==> config.mk <==
export PLATFORM = ihp-sg13g2
export DESIGN_NAME = uart_rx_ctrl
export DESIGN_NICKNAME = d
export VERILOG_FILES = /design/src/rtl/uart_pkg.sv /design/src/rtl/uart_rx_sampler.sv /design/src/rtl/uart_rx_ctrl.sv
export SDC_FILE = /design/constraint.sdc
export NUM_CORES = 1
export LEC_CHECK = 0
export BUFFER_PORTS_ARGS = -buffer_cell sg13g2_buf_2
export CORE_MARGIN = 20
export CORE_UTILIZATION = 58
export DETAILED_ROUTE_END_ITERATION = 6
export MAX_ROUTING_LAYER = Metal4
export PLACE_DENSITY = 0.81
export SKIP_LAST_GASP = 1
export SLEW_MARGIN = 30
export SYNTH_ARGS = -nofsm -noshare
export SYNTH_HDL_FRONTEND = slang
export SYNTH_HIERARCHICAL = 1
export SYNTH_SLANG_ARGS = --single-unit
==> constraint.sdc <==
create_clock -name clk -period 1.74 [get_ports clk]
set_input_delay 0.348 -clock clk [delete_from_list [all_inputs] [get_ports clk]]
set_output_delay 0.348 -clock clk [all_outputs]
set_load 0.01 [all_outputs]
==> src/rtl/uart_pkg.sv <==
// Shared UART definitions: receive/transmit state encoding, parity selection
// and the 3-sample majority vote used for bit recovery.
package uart_pkg;

  typedef enum logic [2:0] {
    IDLE,
    STRT,
    DATA,
    PRTY,
    STOP1,
    STOP2,
    VALD
  } uart_state_e;

  typedef enum logic {
    PAR_EVEN = 1'b0,
    PAR_ODD  = 1'b1
  } par_typ_e;

  function automatic logic maj3(input logic a, input logic b, input logic c);
    return (a & b) | (a & c) | (b & c);
  endfunction

endpackage

==> src/rtl/uart_rx_sampler.sv <==
// Mid-bit recovery: three samples around the bit centre, majority registered
// so the FSM sees a stable bit value (bit_rdy) two edges after the centre.
module uart_rx_sampler
  import uart_pkg::*;
#(
  parameter int OVERSAMPLE = 8
) (
  input  logic                          clk,
  input  logic                          rx_in,
  input  logic [$clog2(OVERSAMPLE)-1:0] edge_cnt,
  output logic                          rx_bit,
  output logic                          bit_rdy
);

  localparam int EW = $clog2(OVERSAMPLE);
  localparam int H  = OVERSAMPLE / 2;
  localparam logic [EW-1:0] EDGE_S0  = EW'(H - 1);
  localparam logic [EW-1:0] EDGE_S1  = EW'(H);
  localparam logic [EW-1:0] EDGE_S2  = EW'(H + 1);
  localparam logic [EW-1:0] EDGE_USE = EW'(H + 2);

  logic samp_a_p0;
  logic samp_b_p0;

  // p0: early/centre samples; p1: majority with the late sample taken live
  always_ff @(posedge clk) begin
    if (edge_cnt == EDGE_S0) samp_a_p0 <= rx_in;
    if (edge_cnt == EDGE_S1) samp_b_p0 <= rx_in;
    if (edge_cnt == EDGE_S2) rx_bit    <= maj3(samp_a_p0, samp_b_p0, rx_in);
  end

  assign bit_rdy = (edge_cnt == EDGE_USE);

endmodule

==> src/rtl/uart_rx_ctrl.sv <==
// UART receive controller: start detection with line-armed guard, data/parity/stop
// sequencing, deserialisation and one-cycle status pulses.
module uart_rx_ctrl
  import uart_pkg::*;
#(
  parameter int DATA_WIDTH = 8,
  parameter int OVERSAMPLE = 8
) (
  input  logic                  clk,
  input  logic                  rst,
  input  logic                  rx_in,
  input  logic                  par_en,
  input  logic                  par_typ,
  input  logic                  stop2,
  output logic [DATA_WIDTH-1:0] data_out,
  output logic                  data_valid,
  output logic                  par_err,
  output logic                  stp_err,
  output logic                  strt_glitch,
  output logic                  busy
);

  localparam int EW = $clog2(OVERSAMPLE);
  localparam int BW = $clog2(DATA_WIDTH + 1);
  localparam logic [EW-1:0] EDGE_LAST = EW'(OVERSAMPLE - 1);
  localparam logic [BW-1:0] BIT_LAST  = BW'(DATA_WIDTH - 1);

  uart_state_e           state;
  logic [EW-1:0]         edge_cnt;
  logic [BW-1:0]         bit_cnt;
  logic                  armed;
  logic                  par_en_q;
  logic                  stop2_q;
  par_typ_e              par_typ_q;
  logic [DATA_WIDTH-1:0] shift_p1;
  logic                  rx_bit;
  logic                  bit_rdy;
  logic                  last_cycle;
  logic                  par_exp;

  uart_rx_sampler #(.OVERSAMPLE(OVERSAMPLE)) u_sampler (
    .clk      (clk),
    .rx_in    (rx_in),
    .edge_cnt (edge_cnt),
    .rx_bit   (rx_bit),
    .bit_rdy  (bit_rdy)
  );

  assign last_cycle = (edge_cnt == EDGE_LAST);
  assign par_exp    = (par_typ_q == PAR_ODD) ? ~^shift_p1 : ^shift_p1;
  assign busy       = (state != IDLE);

  // p1: LSB-first deserialiser, newest bit enters at the MSB
  always_ff @(posedge clk) begin
    if (state == DATA && bit_rdy) shift_p1 <= {rx_bit, shift_p1[DATA_WIDTH-1:1]};
  end

  always_ff @(posedge clk) begin
    if (rst) begin
      state       <= IDLE;
      edge_cnt    <= '0;
      bit_cnt     <= '0;
      armed       <= 1'b0;
      par_en_q    <= 1'b0;
      par_typ_q   <= PAR_EVEN;
      stop2_q     <= 1'b0;
      data_out    <= '0;
      data_valid  <= 1'b0;
      par_err     <= 1'b0;
      stp_err     <= 1'b0;
      strt_glitch <= 1'b0;
    end else begin
      data_valid  <= 1'b0;
      par_err     <= 1'b0;
      stp_err     <= 1'b0;
      strt_glitch <= 1'b0;
      edge_cnt    <= edge_cnt + EW'(1);
      unique case (state)
        IDLE: begin
          edge_cnt <= '0;
          // a line that has not been seen high since reset or an error cannot start a frame
          if (rx_in) begin
            armed <= 1'b1;
          end else if (armed) begin
            state     <= STRT;
            edge_cnt  <= EW'(1);
            par_en_q  <= par_en;
            par_typ_q <= par_typ_e'(par_typ);
            stop2_q   <= stop2;
          end
        end
        STRT: begin
          if (bit_rdy && rx_bit) begin
            strt_glitch <= 1'b1;
            armed       <= 1'b0;
            state       <= IDLE;
          end else if (last_cycle) begin
            state   <= DATA;
            bit_cnt <= '0;
          end
        end
        DATA: begin
          if (last_cycle) begin
            if (bit_cnt == BIT_LAST) state <= par_en_q ? PRTY : STOP1;
            else bit_cnt <= bit_cnt + BW'(1);
          end
        end
        PRTY: begin
          if (bit_rdy && (rx_bit != par_exp)) begin
            par_err <= 1'b1;
            armed   <= 1'b0;
            state   <= IDLE;
          end else if (last_cycle) begin
            state <= STOP1;
          end
        end
        STOP1: begin
          // leaving at mid-stop keeps a back-to-back start edge catchable
          if (bit_rdy) begin
            if (!rx_bit) begin
              stp_err <= 1'b1;
              armed   <= 1'b0;
              state   <= IDLE;
            end else if (!stop2_q) begin
              data_out   <= shift_p1;
              data_valid <= 1'b1;
              state      <= VALD;
            end
          end else if (last_cycle && stop2_q) begin
            state <= STOP2;
          end
        end
        STOP2: begin
          if (bit_rdy) begin
            if (!rx_bit) begin
              stp_err <= 1'b1;
              armed   <= 1'b0;
              state   <= IDLE;
            end else begin
              data_out   <= shift_p1;
              data_valid <= 1'b1;
              state      <= VALD;
            end
          end
        end
        VALD:    state <= IDLE;
        default: state <= IDLE;
      endcase
    end
  end

endmodule
==> impl_results.md, run 1 <==
* Vias in the first global route at 1468
* Initial Util at 0.629
* First-pass GRT wire length at 8570 um
* Slew @ Worst Pin at 252 ps
* Post-synthesis to final-layout area growth at 16.5%
* Req. time, crit path at 1850 ps
* Utilization after layout at 0.733
* Row count at 19
* Fillers at 280
* Flop pwr share at 0.602
* Setup crit start: edge_cnt[2]$_SDFF_PP0_
* Die height at 117 um
* Core Box Area at 5520 sq um
* Max-cap viol count at 0
* CP endpoint: state[2]$_SDFFE_PP0P_
* TNS Setup at 0 ps
* Clock power frac at 0.172
* Metal3 WL post-DR at 2300 um
* Clock Tree Buf Depth at 2
* Final period util at 0.869
* Clock skew at 3.56 ps
* Vias per cell at 5.44
* # diodes at 0
* CTS tree: built
* Final Cell Area at 4040 sq um
* Register area share after synthesis at 0.522
* Wl on Metal2 at 2840 um
* Final Wtd Congestion at 0.599
* I/O Buffers at 18
* Leak at 106 nW
* Detail Placement HPWL at 4050 um
* Syn_area_per_cell at 17.3 sq um
* Ys flop type: dfrbpq_1
* RSZ-0062 raised after global routing: false
* Final WL at 5290 um
* Clock-pin slew on the worst setup and hold paths at 40 ps
* Post-Synthesis Cells at 201
* Critical Path Sink Type: flip-flop
* #FFs+latches synth at 37
* Antenna violations before repair at 0
* Metal4 routed WL at 138 um
* Post-detailed-route DRC marker count at 0
* Well tap count at 0
* Die footprint at 13800 sq um
* Largest cells by area after synthesis: dfrbpq_1 52%, mux2_1 7.3%, a21oi_1 4.7%
* Worst vdd ir at 4730 uV
* Comb pwr share at 0.226
* HP Class: in2reg
* Die X at 117 um
* Status: completed
* Max-fanout violation count at 0
* Kind of critical path: reg2reg
* Sw Share at 0.239
* Final nets at 274
* Detail Route Antenna Nets at 0
* Final Max Slew Viols at 0
* Worst R2R Start: edge_cnt[2]$_SDFF_PP0_
* CP Data Arrival Time at 1620 ps
* Via count at 1463
* Post-CTS Setup Repair Bufs at 0
* Sink Count at 37
* Top cell type's share of synthesized area at 0.522
* Type of origin of the critical path: flip-flop
* Clk Tree Root Cell: buf_4
* CP Max Fanout at 6
* CTS Buf Count at 9
* Count leader, synth: dfrbpq_1
* Cell taking the most area after synthesis: dfrbpq_1
* DRT iter0 DRCs at 86
* Pre-CTS setup slack at 263 ps
* Fmax at 661 MHz
* Final hold vios at 0
* Largest net degree at the start of global routing at 9
* Setup ws final at 228 ps
* Final setup vio count at 0
* PwrDens at 545 nW/um^2
* Share of post-route cells with drive strength above 1 at 0.119
* R2R Setup Slk at 230 ps
* Internal power at 1.68 mW
* Hold slack final at 286 ps
* R2r endpoint: state[2]$_SDFFE_PP0P_
* Htree depth at 3
* Synth Warn # at 4
* Worst R2R Path Depth at 9
* Leading cell types by count after synthesis: 37 x dfrbpq_1, 21 x nand2_1, 18 x a21oi_1
* Global-route usage over all layers at 0.0793
* PostCTS Resize Cnt at 0
* Cell area after placement at 3900 sq um
* CTS Hold Buffers Added at 0
* DRT Pass-1 Iters at 4
* Min Tclk post-route at 1510 ps
* Synthesized area at 3470 sq um
* Ports at 19
* Latest clock arrival within the worst-skew pair at 220 ps
* Global route total overflow at 0
* Net Switching at 0.526 mW
* Average routed wire per standard cell at 19.7 um
* Slew HR at 0.899
* Netlist cell types at 29
-- metal layers --
| metal | up-vias | GRT usage | share of wire |
|---|---|---|---|
| Metal3 | 35 | 0.0881 | 0.44 |
| Metal5 | - | - | 0 |
| Metal2 | 614 | 0.147 | 0.54 |
| Metal1 | 814 | - | - |
| Metal4 | 0 | 0 | 0.026 |
-- power by group through the flow --
stage               clock network [mW]  registers [mW]  logic [mW]
floorplan                            0            1.32       0.380
CTS                              0.389            1.32       0.491
finish                           0.378            1.32       0.498
global placement                     0            1.33       0.479
detailed placement                   0            1.34       0.489
global route                     0.424            1.33       0.549
-- cell usage in the layout (no fill, tap or decap) --
master and count:
nand3_1 4, and3_1 1, nor3_2 1, nor2_1 11, a22oi_1 5, nand2b_2 1, xor2_1 3, buf_1 10
inv_1 12, a21oi_1 18, a21oi_2 1, nor2b_2 1, nor2b_1 7, o21ai_1 6, buf_4 9, nand4_1 2
nand2_1 21, nor3_1 11, nand2b_1 13, xnor2_1 9, a21o_2 1, buf_2 18, tiehi 37, a221oi_1 3
nand3b_1 2, and2_1 6, or2_1 4, a21o_1 1, mux2_1 14, dfrbpq_1 37
-- sequential cells by signal, indices dropped and copies added, names as in the netlist, 3 cells and up --
signal,flops
state,3
shift_p1,8
edge_cnt,3
bit_cnt,4
data_out,8
-- worst min path at each step --
stage | from | end | slack, ps | cells after the start
2_1_floorplan | armed$_SDFFE_PP0P_ | armed$_SDFFE_PP0P_ | 260 | 2
3_3_place_gp | armed$_SDFFE_PP0P_ | armed$_SDFFE_PP0P_ | 290 | 2
3_5_place_dp | bit_cnt[3]$_SDFFE_PP0P_ | bit_cnt[3]$_SDFFE_PP0P_ | 290 | 2
4_1_cts | rst | state[1]$_SDFFE_PP0P_ | 270 | 2
5_1_grt | rst | state[1]$_SDFFE_PP0P_ | 280 | 2
6_report | rst | state[1]$_SDFFE_PP0P_ | 290 | 2
-- kinds of logic (layout without fill, tap and decap cells) --
kind of cell | count (synthesis) | in the layout | share of synthesized area
mux | 14 | 14 | 0.0732
other cells | 2 | 37 | 0.00418
simple gates | 85 | 85 | 0.214
compound gates | 35 | 35 | 0.103
buf+inv | 16 | 49 | 0.0329
flops | 37 | 37 | 0.522
xor+xnor | 12 | 12 | 0.0502
-- per-stage QoR --
stage	instances	power [mW]
finish	269	2.20
CTS	269	2.20
detailed placement	257	1.83
floorplan	236	1.70
global placement	257	1.81
global route	269	2.30
-- critical path, cell delays in order, from the launching register on --
cell      delay, ps
dfrbpq_1        230
nor2b_2         150
and2_1          140
a21oi_1         120
mux2_1          160
nand2b_1         90
nand4_1         120
nand3_1          90
and2_1          120
mux2_1          170
-- layout make-up --
type / count / area [sq um] / area share
Clock buffer: 9 / 131 / 0.0323
Inverter: 9 / 49.0 / 0.0121
Tie cell: 37 / 269 / 0.0664
Clock inverter: 3 / 16.3 / 0.00404
Multi-Input combinational cell: 146 / 1530 / 0.378
Sequential cell: 37 / 1810 / 0.448
Timing Repair Buffer: 28 / 236 / 0.0583
Power figures use the tool's default switching activity.
==> run 2, diff against run 1 <==
Settings changed: BUFFER_PORTS_ARGS -buffer_cell sg13g2_buf_2 to default, CORE_UTILIZATION 58 to 61, DONT_BUFFER_PORTS from default to 1, PLACE_DENSITY 0.81 to 0.8.
==> impl_results.md, run 2 (synthesized netlist as in run 1, its figures left out) <==
* Slew HR at 0.896
* Clock-pin slew on the worst setup and hold paths at 40 ps
* Critical Path Sink Type: flip-flop
* Most frequent cells in the layout: 37 x dfrbpq_1, 37 x tiehi, 21 x nand2_1
* Core Box Area at 5380 sq um
* Pre-CTS setup slack at 242 ps
* Final nets at 252
* Average routed wire per standard cell at 22.0 um
* Vias in the first global route at 1449
* Vias per cell at 5.67
* Critical path's slowest cell: dfrbpq_1
* Final Cell Area at 3850 sq um
* Fillers at 257
* Global route total overflow at 0
* Well tap count at 0
* CP delay by family, top: simple AND/OR/NAND/NOR gates
* Clock Tree Buf Depth at 2
* Sink Count at 37
* DRT iter0 DRCs at 121
* Share of post-route cells with drive strength above 1 at 0.0567
* Non-filler cells, final at 247
* Cell area after placement at 3700 sq um
* Req. time, crit path at 1810 ps
* Min Tclk post-route at 1560 ps
* Leak at 111 nW
* Max-cap viol count at 0
* CTS Buf Count at 9
* Post-Place Cells at 235
* Final Max Slew Viols at 0
* Initial Util at 0.645
* Fmax at 640 MHz
* CP Data Arrival Time at 1630 ps
* Final Wtd Congestion at 0.608
* CTS tree: built
* Type of origin of the critical path: flip-flop
* Slew @ Worst Pin at 261 ps
* CP Max Fanout at 6
* HP Class: in2reg
* Post-CTS Setup Repair Bufs at 0
* Number of buffers and inverters on the critical path at 0
* Hold slack final at 176 ps
* Die height at 115 um
* Status: completed
* I/O Buffers at 0
* Kind of critical path: reg2reg
* Post-detailed-route DRC marker count at 0
* TNS Setup at 0 ps
* PwrDens at 567 nW/um^2
* Largest net degree at the start of global routing at 26
* CTS Hold Buffers Added at 0
* First-pass GRT wire length at 8990 um
* Antenna violations before repair at 0
* Die footprint at 13300 sq um
* PostCTS Resize Cnt at 0
* CP cell instances: nor2b_2, and2_1, a21oi_1, mux2_1, nand2b_1, a21oi_1, nand3_1, and2_1, a221oi_1
* Total power at 2.18 mW
* Clock skew at 5.77 ps
* Htree depth at 3
* Die X at 115 um
* Max-fanout violation count at 0
* Post-synthesis to final-layout area growth at 10.9%
* Detail Route Antenna Nets at 0
* CP max stage delay at 220 ps
* Top Registers: data_out x8, shift_p1 x8, bit_cnt x4
* Via count at 1401
* Setup ws final at 178 ps
* DRT Pass-1 Iters at 4
* Ports at 19
* Final setup vio count at 0
* Final WL at 5440 um
* Detail Placement HPWL at 4110 um
* # diodes at 0
* Final period util at 0.898
* RSZ-0062 raised after global routing: false
* Row count at 19
* Clk Tree Root Cell: buf_4
* Final hold vios at 0
* Latest clock arrival within the worst-skew pair at 220 ps
* Utilization after layout at 0.716
* R2R Setup Slk at 180 ps
* Worst vdd ir at 6170 uV
* Global-route usage over all layers at 0.0839
run 2: cell types whose count changed in the layout (fill, tap and decap cells not counted), sizes merged:
cell,previous run,this run
buf,37,15
run 2: per-layer routing:
layer / GRT usage / vias up / wire [um]
Metal1: - / 763 / -
Metal2: 0.154 / 599 / 2960
Metal3: 0.0919 / 39 / 2270
Metal4: 0.00282 / 0 / 216
Metal5: - / - / 0
run 2: final timing paths:
kind / from / end / depth (start not counted)
worst min-delay path: rst / par_en_q$_SDFFE_PP0P_ / 1
worst min register to register: armed$_SDFFE_PP0P_ / armed$_SDFFE_PP0P_ / 2
worst max register to register: edge_cnt[2]$_SDFF_PP0_ / state[0]$_SDFFE_PP0P_ / 9
worst max-delay path: edge_cnt[2]$_SDFF_PP0_ / state[0]$_SDFFE_PP0P_ / 9
run 2: worst reg2reg max path, delay by kind of cell, from the launching register on:
family	cells	stage delay, ps
AND/OR/NAND/NOR	5	640
AO/OA/AOI/OAI	3	420
flip-flops	1	220
multiplexers	1	130
run 2: area by class of cell:
| cell class | count | area [sq um] | area share |
|---|---|---|---|
| inverters | 9 | 49.0 | 0.0127 |
| tie cells | 37 | 269 | 0.0697 |
| repair buffers | 6 | 43.5 | 0.0113 |
| clock buffers | 9 | 131 | 0.0339 |
| multi-input cells | 146 | 1530 | 0.397 |
| flip-flops and latches | 37 | 1810 | 0.471 |
| clock inverters | 3 | 16.3 | 0.00424 |
run 2: report_power, final:
part           total (mW)  switching (mW)  internal, mW
Combinational       0.475           0.268         0.207
Clock               0.389           0.194         0.195
Sequential           1.32          0.0641          1.26
Total                2.18           0.527          1.66
==> run 3, diff against run 2 <==
Settings changed: CORE_UTILIZATION 61 to 65, CTS_CLUSTER_DIAMETER from default to 40, PLACE_DENSITY 0.8 to 0.85.
Clock period 1.74 ns to 1.9 ns, I/O delays scaled along.
==> impl_results.md, run 3 (synthesized netlist as in run 1, its figures left out) <==
* Slew @ Worst Pin at 273 ps
* Req. time, crit path at 1980 ps
* DRT Pass-1 Iters at 4
* HP Class: in2reg
* Fmax at 624 MHz
* Worst vdd ir at 2610 uV
* CP Max Fanout at 8
* Leak at 87.5 nW
* Average routed wire per standard cell at 22.2 um
* Top Registers: data_out x8, shift_p1 x8, bit_cnt x4
* Non-filler cells, final at 247
* CTS Buf Count at 9
* Global-route usage over all layers at 0.0895
* Largest net degree at the start of global routing at 26
* Status: completed
* Final period util at 0.844
* DRT iter0 DRCs at 116
* Well tap count at 0
* CP max stage delay at 260 ps
* # diodes at 0
* Min Tclk post-route at 1600 ps
* Final hold vios at 0
* Die X at 113 um
* Max-fanout violation count at 0
* Die footprint at 12800 sq um
* Kind of critical path: reg2reg
* Final Max Slew Viols at 0
* Critical Path Sink Type: flip-flop
* Via count at 1493
* Hold slack final at 211 ps
* Sink Count at 37
* Final WL at 5470 um
* Pre-CTS setup slack at 342 ps
* Max-cap viol count at 0
* Ports at 19
* Detail Route Antenna Nets at 0
* Latest clock arrival within the worst-skew pair at 220 ps
* Global route total overflow at 0
* Type of origin of the critical path: flip-flop
* Post-Place Cells at 235
* Clock Tree Buf Depth at 2
* Cell area after placement at 3700 sq um
* CTS Hold Buffers Added at 0
* Most frequent cells in the layout: 37 x dfrbpq_1, 37 x tiehi, 21 x nand2_1
* Critical path's slowest cell: dfrbpq_1
* Post-synthesis to final-layout area growth at 10.9%
* PwrDens at 520 nW/um^2
* Antenna violations before repair at 0
* CTS tree: built
* Final setup vio count at 0
* TNS Setup at 0 ps
* Vias per cell at 6.04
* Share of post-route cells with drive strength above 1 at 0.0567
* Clock-pin slew on the worst setup and hold paths at 40 ps
* Clock skew at 1.89 ps
* Vias in the first global route at 1405
* Final Wtd Congestion at 0.610
* Row count at 18
* Final nets at 252
* CP cell instances: nor2b_2, and2_1, a21oi_1, mux2_1, nand2b_1, a21oi_1, nand3_1, and2_1, a221oi_1
* Post-CTS Setup Repair Bufs at 0
* Post-detailed-route DRC marker count at 0
* CP Data Arrival Time at 1680 ps
* First-pass GRT wire length at 8770 um
* Core Box Area at 4930 sq um
* Slew HR at 0.891
* I/O Buffers at 0
* PostCTS Resize Cnt at 0
* Initial Util at 0.704
* Final Cell Area at 3850 sq um
* Clk Tree Root Cell: buf_4
* Setup ws final at 297 ps
* RSZ-0062 raised after global routing: false
* Htree depth at 3
* Die height at 113 um
* Detail Placement HPWL at 4170 um
## run 3: cell counts in the layout (fill, tap and decap cells not counted)
Identical to the previous run, type by type.
## run 3: stage by stage
stage	power (mW)	util
global placement	1.63	0.751
floorplan	1.55	-
detailed placement	1.64	0.751
finish	2.00	0.781
CTS	2.00	0.781
global route	2.09	0.781
## run 3: per-layer routing
layer	share of wire	GRT usage	routed length, um
Metal5	0	-	0
Metal3	0.37	0.0816	2040
Metal4	0.061	0.00652	335
Metal2	0.57	0.183	3100
## run 3: final cells by class
class                           instances  area (sq um)
Sequential cell                        37          1810
Fill cell                             202          1080
Multi-Input combinational cell        146          1530
Tie cell                               37           269
Clock buffer                            9           131
Inverter                                9          49.0
Timing Repair Buffer                    6          43.5
Clock inverter                          3          16.3
## run 3: path summary, 6_finish.rpt
path	slack [ps]	to	cells past startpoint	from
max reg2reg	300	state[0]$_SDFFE_PP0P_	9	edge_cnt[0]$_SDFF_PP0_
min reg2reg	290	armed$_SDFFE_PP0P_	2	armed$_SDFFE_PP0P_
max	300	state[0]$_SDFFE_PP0P_	9	edge_cnt[0]$_SDFF_PP0_
min	210	stop2_q$_SDFFE_PP0P_	1	rst
## run 3: power breakdown
group	internal [mW]	switching, mW	total [mW]
sequential	1.15	0.0562	1.21
combinational	0.189	0.255	0.444
clock	0.178	0.172	0.350
## run 3: worst max-delay path, delay by kind of cell, from the launching register on
kind | cells | cell delay (ps)
AO/OA/AOI/OAI | 3 | 440
flip-flops | 1 | 260
AND/OR/NAND/NOR | 5 | 630
multiplexers | 1 | 140
